`src/rtl/result_display_driver.sv`:
```
// Converts the 8-bit result to BCD one bit per cycle (double dabble) and
// scans sign/hundreds/tens/ones onto a shared 7-segment bus.
module result_display_driver #(
  parameter int REFRESH_DIV = 1024
) (
  input  logic        clock,
  input  logic        Reset,
  input  logic [7:0]  value_in,
  input  logic        signed_mode,
  input  logic        update,
  output logic        busy,
  output logic        done,
  output logic [11:0] bcd_out,
  output logic        neg_out,
  output logic [6:0]  seg_out,
  output logic [3:0]  digit_sel
);

  localparam int CW = (REFRESH_DIV > 1) ? $clog2(REFRESH_DIV) : 1;

  typedef enum logic {IDLE, CONVERT} state_t;

  state_t      state;
  logic [7:0]  mag;
  logic [11:0] bcd;
  logic [11:0] bcd_adj;
  logic [11:0] bcd_shift;
  logic        sign;
  logic [2:0]  bit_cnt;

  logic [CW-1:0] refresh_cnt;
  logic [1:0]    scan_idx;
  logic [1:0]    next_idx;
  logic          wrap;
  logic [6:0]    next_seg;

  function automatic logic [6:0] seg_code(input logic [3:0] d);
    case (d)
      4'd0:    seg_code = 7'h3F;
      4'd1:    seg_code = 7'h06;
      4'd2:    seg_code = 7'h5B;
      4'd3:    seg_code = 7'h4F;
      4'd4:    seg_code = 7'h66;
      4'd5:    seg_code = 7'h6D;
      4'd6:    seg_code = 7'h7D;
      4'd7:    seg_code = 7'h07;
      4'd8:    seg_code = 7'h7F;
      4'd9:    seg_code = 7'h6F;
      default: seg_code = 7'h00;
    endcase
  endfunction

  always_comb begin
    bcd_adj = bcd;
    for (int unsigned i = 0; i < 3; i++) begin
      if (bcd[i*4 +: 4] >= 4'd5)
        bcd_adj[i*4 +: 4] = bcd[i*4 +: 4] + 4'd3;
    end
    bcd_shift = {bcd_adj[10:0], mag[7]};
  end

  // The magnitude always fits in 8 bits: -128 negates to 0x80 = 128 unsigned.
  always_ff @(posedge clock or posedge Reset) begin
    if (Reset) begin
      state   <= IDLE;
      busy    <= 1'b0;
      done    <= 1'b0;
      bcd_out <= '0;
      neg_out <= 1'b0;
      mag     <= '0;
      bcd     <= '0;
      sign    <= 1'b0;
      bit_cnt <= '0;
    end else begin
      done <= 1'b0;
      case (state)
        IDLE: begin
          if (update) begin
            if (signed_mode && value_in[7]) begin
              mag  <= ~value_in + 8'd1;
              sign <= 1'b1;
            end else begin
              mag  <= value_in;
              sign <= 1'b0;
            end
            bcd     <= '0;
            bit_cnt <= '0;
            busy    <= 1'b1;
            state   <= CONVERT;
          end
        end
        CONVERT: begin
          bcd     <= bcd_shift;
          mag     <= {mag[6:0], 1'b0};
          bit_cnt <= bit_cnt + 3'd1;
          if (bit_cnt == 3'd7) begin
            bcd_out <= bcd_shift;
            neg_out <= sign;
            done    <= 1'b1;
            busy    <= 1'b0;
            state   <= IDLE;
          end
        end
        default: state <= IDLE;
      endcase
    end
  end

  always_comb begin
    wrap     = (refresh_cnt == CW'(REFRESH_DIV - 1));
    next_idx = wrap ? scan_idx + 2'd1 : scan_idx;
    case (next_idx)
      2'd3:    next_seg = neg_out ? 7'h40 : 7'h00;
      2'd2:    next_seg = (bcd_out[11:8] == 4'd0) ? 7'h00 : seg_code(bcd_out[11:8]);
      2'd1:    next_seg = (bcd_out[11:4] == 8'd0) ? 7'h00 : seg_code(bcd_out[7:4]);
      default: next_seg = seg_code(bcd_out[3:0]);
    endcase
  end

  // digit_sel and seg_out are both derived from next_idx so they stay aligned.
  always_ff @(posedge clock or posedge Reset) begin
    if (Reset) begin
      refresh_cnt <= '0;
      scan_idx    <= '0;
      digit_sel   <= 4'b0001;
      seg_out     <= 7'h3F;
    end else begin
      refresh_cnt <= wrap ? '0 : refresh_cnt + CW'(1);
      scan_idx    <= next_idx;
      digit_sel   <= 4'b0001 << next_idx;
      seg_out     <= next_seg;
    end
  end

endmodule

```
`config.mk`:
```
export PLATFORM = asap7
export DESIGN_NAME = result_display_driver
export DESIGN_NICKNAME = d
export VERILOG_FILES = /design/src/rtl/result_display_driver.sv
export SDC_FILE = /design/constraint.sdc
export NUM_CORES = 1
export LEC_CHECK = 0
export CELL_PAD_IN_SITES_DETAIL_PLACEMENT = 1
export CELL_PAD_IN_SITES_GLOBAL_PLACEMENT = 2
export CORE_MARGIN = 1
export CORE_UTILIZATION = 39
export CORNER = TC
export CTS_CLUSTER_DIAMETER = 10
export CTS_CLUSTER_SIZE = 8
export DETAILED_ROUTE_END_ITERATION = 6
export DONT_BUFFER_PORTS = 1
export HOLD_SLACK_MARGIN = 8.0
export PLACE_DENSITY_LB_ADDON = 0.05
export SYNTH_ARGS = -nofsm -noshare
export SYNTH_HDL_FRONTEND = slang
export SYNTH_SLANG_ARGS = --single-unit
export TNS_END_PERCENT = 10
```
`constraint.sdc`:
```
# times in ps, capacitances in fF
create_clock -name clock -period 340 [get_ports clock]
set_clock_uncertainty 5 [all_clocks]
set_input_delay 68 -clock clock [delete_from_list [all_inputs] [get_ports clock]]
set_output_delay 68 -clock clock [all_outputs]
set_load 0.5 [all_outputs]
```
==> results of run 1 <==
[how the worst min path moves through the flow]
stage,from,to,slack (ps),depth (start not counted)
after floorplan,mag[4],mag[5],50,1
after global placement,mag[5],mag[6],51,1
after detailed placement,mag[5],mag[6],51,1
after CTS,update,mag[4],8,2
after global routing,value_in[2],mag[2],9,2
final,Reset,refresh_cnt[4],12,2
[per-layer routing]
| layer | up-vias | wire (µm) | global-route usage, % |
|---|---|---|---|
| M5 | 0 | 33 | 2.88 |
| M6 | 0 | 0 | 0 |
| M7 | - | 0 | 0 |
| M2 | 2075 | 426 | 15.6 |
| M1 | 1367 | - | - |
| M3 | 123 | 502 | 14.1 |
| M4 | 25 | 66 | 2.19 |
[through the flow]
step / power (W) / cell area [µm²] / std cells / setup WS (ps)
floorplan: 0.000887 / 55.7 / 437 / -4.72
global placement: 0.000939 / 58.5 / 520 / 9.22
detailed placement: 0.000944 / 58.5 / 520 / 7.11
CTS: 0.00111 / 60.5 / 538 / 3.51
global route: 0.00115 / 60.7 / 541 / -0.0587
finish: 0.00111 / 60.7 / 541 / 8.34
[area by class of cell]
| class | instances | share of cell area, % |
|---|---|---|
| multi-input cells | 245 | 41.9 |
| flip-flops and latches | 63 | 39.3 |
| tie cells | 63 | 4.54 |
| well taps | 84 | 4.03 |
| repair buffers | 25 | 3.79 |
| inverters | 46 | 3.43 |
| clock buffers | 13 | 2.71 |
| clock inverters | 2 | 0.240 |
[repair_timing]
action | in CTS | in global routing
hold buffers | 3 | 1
endpoints found under the setup margin | 0 | 4
setup buffers | 0 | 1
hold endpoints to repair | 21 | 1
[cells in the final DEF (no fill, tap or decap)]
| cell type | instances |
|---|---|
| AO32x1 | 4 |
| XNOR2x2 | 13 |
| DFFASRHQNx1 | 63 |
| OR4x1 | 2 |
| OR3x1 | 26 |
| OR3x2 | 1 |
| BUFx2 | 4 |
| INVx4 | 1 |
| OAI22x1 | 6 |
| INVx2 | 2 |
| AOI21x1 | 9 |
| OR5x1 | 1 |
| AND2x2 | 15 |
| INVx3 | 2 |
| INVx1 | 43 |
| OA211x2 | 9 |
| TIEHIx1 | 63 |
| AND5x1 | 1 |
| OA21x2 | 22 |
| BUFx8 | 3 |
| AO221x1 | 2 |
| XOR2x2 | 8 |
| BUFx3 | 18 |
| NOR2x1 | 7 |
| OR2x2 | 6 |
| AND4x1 | 7 |
| BUFx6f | 3 |
| NAND2x2 | 1 |
| OAI21x1 | 17 |
| AO21x1 | 39 |
| MAJx2 | 1 |
| AO22x2 | 1 |
| AO22x1 | 3 |
| BUFx10 | 1 |
| BUFx4 | 9 |
| AND3x1 | 17 |
| NAND2x1 | 26 |
| AOI211x1 | 1 |
[flip-flops by register name, indices dropped and copies added, names as in the netlist]
| name | cells |
|---|---|
| bcd | 12 |
| scan_idx | 2 |
| mag | 8 |
| sign | 1 |
| digit_sel | 4 |
| busy | 1 |
| done | 1 |
| neg_out | 1 |
| seg_out | 7 |
| bit_cnt | 3 |
| refresh_cnt | 10 |
| bcd_out | 12 |
| state | 1 |
[power by group]
group	leakage [nW]	internal [W]	switching, W
clock	2.25	0.0000913	0.0000795
sequential	10.5	0.000300	0.000104
combinational	28.9	0.000284	0.000247
[worst max-delay path, delay by kind of cell (launching register included)]
kind / cells / cell delay, ps
simple gates: 3 / 160
compound gates: 3 / 97
flops: 1 / 63
[kinds of logic (layout without fill, tap and decap cells)]
logic type / after synthesis / count (layout) / synth area share (%)
xor+xnor: 21 / 21 / 6.36
other cells: 1 / 63 / 0.0826
fa+ha+maj: 1 / 1 / 0.248
simple gates: 109 / 110 / 18.5
flops: 63 / 63 / 45.1
compound gates: 113 / 113 / 22.8
buf+inv: 67 / 86 / 6.93
==> impl_metrics.json, run 1 <==
{
  "crit_chain": "OR5x1 > OR4x1 > OR3x2 > OA211x2 > AO22x1 > AO22x2",
  "drt-wirelength-per-cell_um": 1.90,
  "rrSetupSlack_ps": 8,
  "yosysMostFrequentCell": "DFFASRHQNx1",
  "firstDrtPassIters": 3,
  "num_vias": 3590,
  "min_period_over_period_pct": 97.5,
  "cap_violations": 0,
  "cts.sinks": 63,
  "critPathLaunchType": "flop",
  "multiInputGateArea_um2": 25.5,
  "place.gp.congestion": 0.516,
  "min_path_type": "in2async",
  "setup_viol": 0,
  "num_rows": 42,
  "cts_resized": 0,
  "ys_seq_elements": 63,
  "final_core_util_pct": 46.1,
  "ant_nets": 0,
  "path_class": "reg2reg",
  "grt_pass1_wl_mm": 1.65,
  "drc": 0,
  "status": "complete, no violations",
  "worstReg2RegEnd": "seg_out[1]",
  "drt_iter0_drc": 82,
  "worstReg2RegStart": "refresh_cnt[0]",
  "syn2layout_area_growth_pct": 14.6,
  "ff_latch_area_um2": 23.9,
  "finalCriticalPeriod_ps": 332,
  "syn-cell-area_um2": 53.0,
  "synthTopCellsByArea": "DFFASRHQNx1 (45%), AO21x1 (6.4%), OR3x1 (4.3%)",
  "relSlewSlack_pct": 64.0,
  "critPathMaxFanout": 7,
  "startpoint": "refresh_cnt[0]",
  "fmax_ghz": 3.02,
  "yosys_warnings": 1,
  "cp_slowest_cell": "DFFASRHQNx1",
  "fillCellCount": 847,
  "clkTransAtPathRegs_ps": 21,
  "syn_area_per_cell_um2": 0.141,
  "clk_latency_ps": 62,
  "grt_pass1_vias": 3397,
  "die_area_um2": 186,
  "core_um2": 132,
  "port_buffers": 0,
  "ff2ff_path_depth": 6,
  "ys_async_sr_fraction_pct": 100,
  "grt_max_degree": 49,
  "synth_commonest_cells": "DFFASRHQNx1 (63), INVx1 (44), AO21x1 (39), OR3x1 (26), NAND2x1 (25)",
  "cp.required_ps": 392,
  "powerDensity_nw_per_um2": 18200,
  "setup_tns_ps": 0,
  "seq_area_frac_synth_pct": 45.1,
  "grt_remaining_overflow": 0,
  "antenna_cells": 0,
  "tightest_slew_ps": 115,
  "cts_root_buf": "BUFx4",
  "hold_violations": 0,
  "start_util_pct": 40.2,
  "clockBufferDepth": 2,
  "dp_hpwl_um": 746,
  "power_leakage_nw": 41.6,
  "yosys.cell_types.count": 33,
  "ys.flop_type": "DFFASRHQNx1",
  "setup.worst_path.end_class": "flop",
  "endpoint": "seg_out[1]",
  "dieWidth_um": 13.7,
  "htree_num_levels": 3,
  "grt_use_total_pct": 7.10,
  "arrival_ps": 383,
  "hold_slack_ps": 11.9,
  "synth_area_leader_cell": "DFFASRHQNx1",
  "ir_worst_vdd_mv": 3.86,
  "io-pin-count": 38,
  "drive_gt1_share_pct": 26.3,
  "fp.dieH_um": 13.7,
  "cts_tree": "built",
  "crit_path_max_incr_delay_ps": 63,
  "final_nets": 465,
  "postSynthCellCount": 375,
  "numCtsBuffers": 9,
  "synth_top_cell_area_share_pct": 45.1,
  "drv_slew": 0,
  "drt_wl_total_mm": 1.03,
  "viasPerCell": 6.64
}
Note: power is estimated with default switching activity, not from simulation.
==> run 2, diff against run 1 <==
Settings changed: BUFFER_PORTS_ARGS from default to -buffer_cell BUFx4_ASAP7_75t_R, CORE_UTILIZATION 39 to 37, DONT_BUFFER_PORTS 1 to default.
==> run 2 against run 1 <==
Net effect: global-route usage shrank 0.20 points; clock power fell by 5%; utilization fell by 0.87 points; register-to-register slack improved by 2 ps; sequential power fell by 1%; combinational power increased by 13%; via count is 1.1% higher; critical endpoint is now seg_out[3]; largest power group unchanged.
==> impl_metrics.json, run 2 (same netlist as run 1, synthesis figures left out) <==
{
  "port_buffers": 37,
  "rsz0062_at_grt": "false",
  "io-pin-count": 38,
  "postCtsSetupBuffers": 0,
  "grt_pass1_vias": 3508,
  "firstDrtPassIters": 4,
  "htree_num_levels": 3,
  "intPower_w": 0.000724,
  "grt_use_total_pct": 6.90,
  "die_area_um2": 195,
  "dieWidth_um": 14.0,
  "power_frac_seq_pct": 34.3,
  "fmax_ghz": 3.03,
  "fp.dieH_um": 14.0,
  "cts_root_buf": "BUFx4",
  "grt_max_degree": 41,
  "setup_viol": 0,
  "critPathMaxFanout": 9,
  "grt_remaining_overflow": 0,
  "start_util_pct": 37.4,
  "grt.m4_usage_pct": 1.88,
  "relSlewSlack_pct": 62.9,
  "clkTransAtPathRegs_ps": 20,
  "ant_nets": 0,
  "viasPerCell": 6.27,
  "status": "complete, no violations",
  "critPathLaunchType": "flop",
  "switching_power_w": 0.000439,
  "top_usage_layer": "M2",
  "ff2ff_path_depth": 6,
  "finalCriticalPeriod_ps": 330,
  "grt_util_m2_pct": 15.3,
  "worstReg2RegEnd": "seg_out[3]",
  "cts.sinks": 63,
  "drc": 0,
  "antenna_cells": 0,
  "path_class": "reg2reg",
  "final_nets": 498,
  "dp_hpwl_um": 777,
  "syn2layout_area_growth_pct": 21.1,
  "place.gp.congestion": 0.505,
  "core_um2": 142,
  "sw_frac_of_total_pct": 37.7,
  "arrival_ps": 369,
  "min_path_type": "in2async",
  "power_leakage_nw": 46.0,
  "startpoint": "refresh_cnt[4]",
  "cp.required_ps": 380,
  "p_clk_share_pct": 13.9,
  "min_period_over_period_pct": 96.9,
  "drt_wl_total_mm": 1.04,
  "drv_slew": 0,
  "cts_tree": "built",
  "cts_resized": 0,
  "drive_gt1_share_pct": 31.6,
  "numCtsBuffers": 9,
  "drt_iter0_drc": 81,
  "tightest_slew_ps": 119,
  "rrSetupSlack_ps": 10,
  "cap_violations": 0,
  "grtUsagem3_pct": 13.9,
  "num_rows": 44,
  "ir_worst_vdd_mv": 3.44,
  "p_comb_share_pct": 51.8,
  "grt_pass1_wl_mm": 1.72,
  "setup.worst_path.end_class": "flop",
  "hold_buffers": 0,
  "clk_latency_ps": 63,
  "hold_violations": 0,
  "design_area_um2": 64.2,
  "worstReg2RegStart": "refresh_cnt[4]",
  "powerDensity_nw_per_um2": 18100,
  "top_regs": "bcd x12, bcd_out x12, refresh_cnt x10",
  "num_vias": 3630,
  "clockBufferDepth": 2,
  "setup_tns_ps": 0,
  "layout_common_cells": "DFFASRHQNx1 (63), TIEHIx1 (63), BUFx4 (46)",
  "dpl_cell_area_um2": 62.4,
  "endpoint": "seg_out[3]",
  "fillCellCount": 929,
  "drt-wirelength-per-cell_um": 1.79
}
[run 2: through the flow]
| step | utilization [%] | std cells | setup WS (ps) | total power [W] | hold WS (ps) |
|---|---|---|---|---|---|
| after global placement | 44.0 | 563 | 12.9 | 0.00101 | 51.6 |
| after detailed placement | 44.0 | 563 | 7.83 | 0.00101 | 51.5 |
| after floorplan | - | 437 | -4.72 | 0.000887 | 49.7 |
| after CTS | 45.2 | 579 | 5.65 | 0.00118 | 28.0 |
| after global routing | 45.3 | 579 | 0.604 | 0.00122 | 27.2 |
| final | 45.3 | 579 | 10.5 | 0.00116 | 28.3 |
[run 2: critical path, cell delays in order, from the launching register on]
cell         delay [ps]
DFFASRHQNx1          64
OR5x1                54
OR4x1                55
OR3x2                49
NAND2x2              28
AND4x1               36
AO221x1              20
[run 2: area by class of cell]
| class | instances | area, µm² | area share (%) |
|---|---|---|---|
| Sequential cell | 63 | 23.9 | 37.2 |
| Clock inverter | 2 | 0.146 | 0.227 |
| Clock buffer | 14 | 1.55 | 2.41 |
| Multi-Input combinational cell | 244 | 25.4 | 39.6 |
| Tap cell | 88 | 2.57 | 4.00 |
| Timing Repair Buffer | 59 | 5.82 | 9.06 |
| Tie cell | 63 | 2.76 | 4.29 |
| Inverter | 46 | 2.08 | 3.25 |
[run 2: power groups by stage]
stage | Combinational (W) | Sequential [W] | Clock, W
CTS | 0.000609 | 0.000400 | 0.000166
detailed placement | 0.000608 | 0.000406 | 0
global route | 0.000637 | 0.000407 | 0.000173
floorplan | 0.000528 | 0.000359 | 0
finish | 0.000603 | 0.000399 | 0.000162
global placement | 0.000605 | 0.000405 | 0
[run 2: worst min-delay path by stage]
| stage | startpoint | to | slack, ps | cells past startpoint |
|---|---|---|---|---|
| after detailed placement | mag[4] | mag[5] | 51 | 1 |
| after global placement | mag[4] | mag[5] | 52 | 1 |
| after CTS | Reset | refresh_cnt[1] | 28 | 2 |
| after floorplan | mag[4] | mag[5] | 50 | 1 |
| final | Reset | refresh_cnt[3] | 28 | 2 |
| after global routing | Reset | refresh_cnt[3] | 27 | 2 |
[run 2: routing by layer]
layer	part of all wire, %	wire length, µm	vias to the layer above
M1	-	-	1433
M2	42	436	2054
M3	50	519	114
M4	5.0	52	29
M5	2.6	27	0
M6	0	0	0
M7	0	0	-
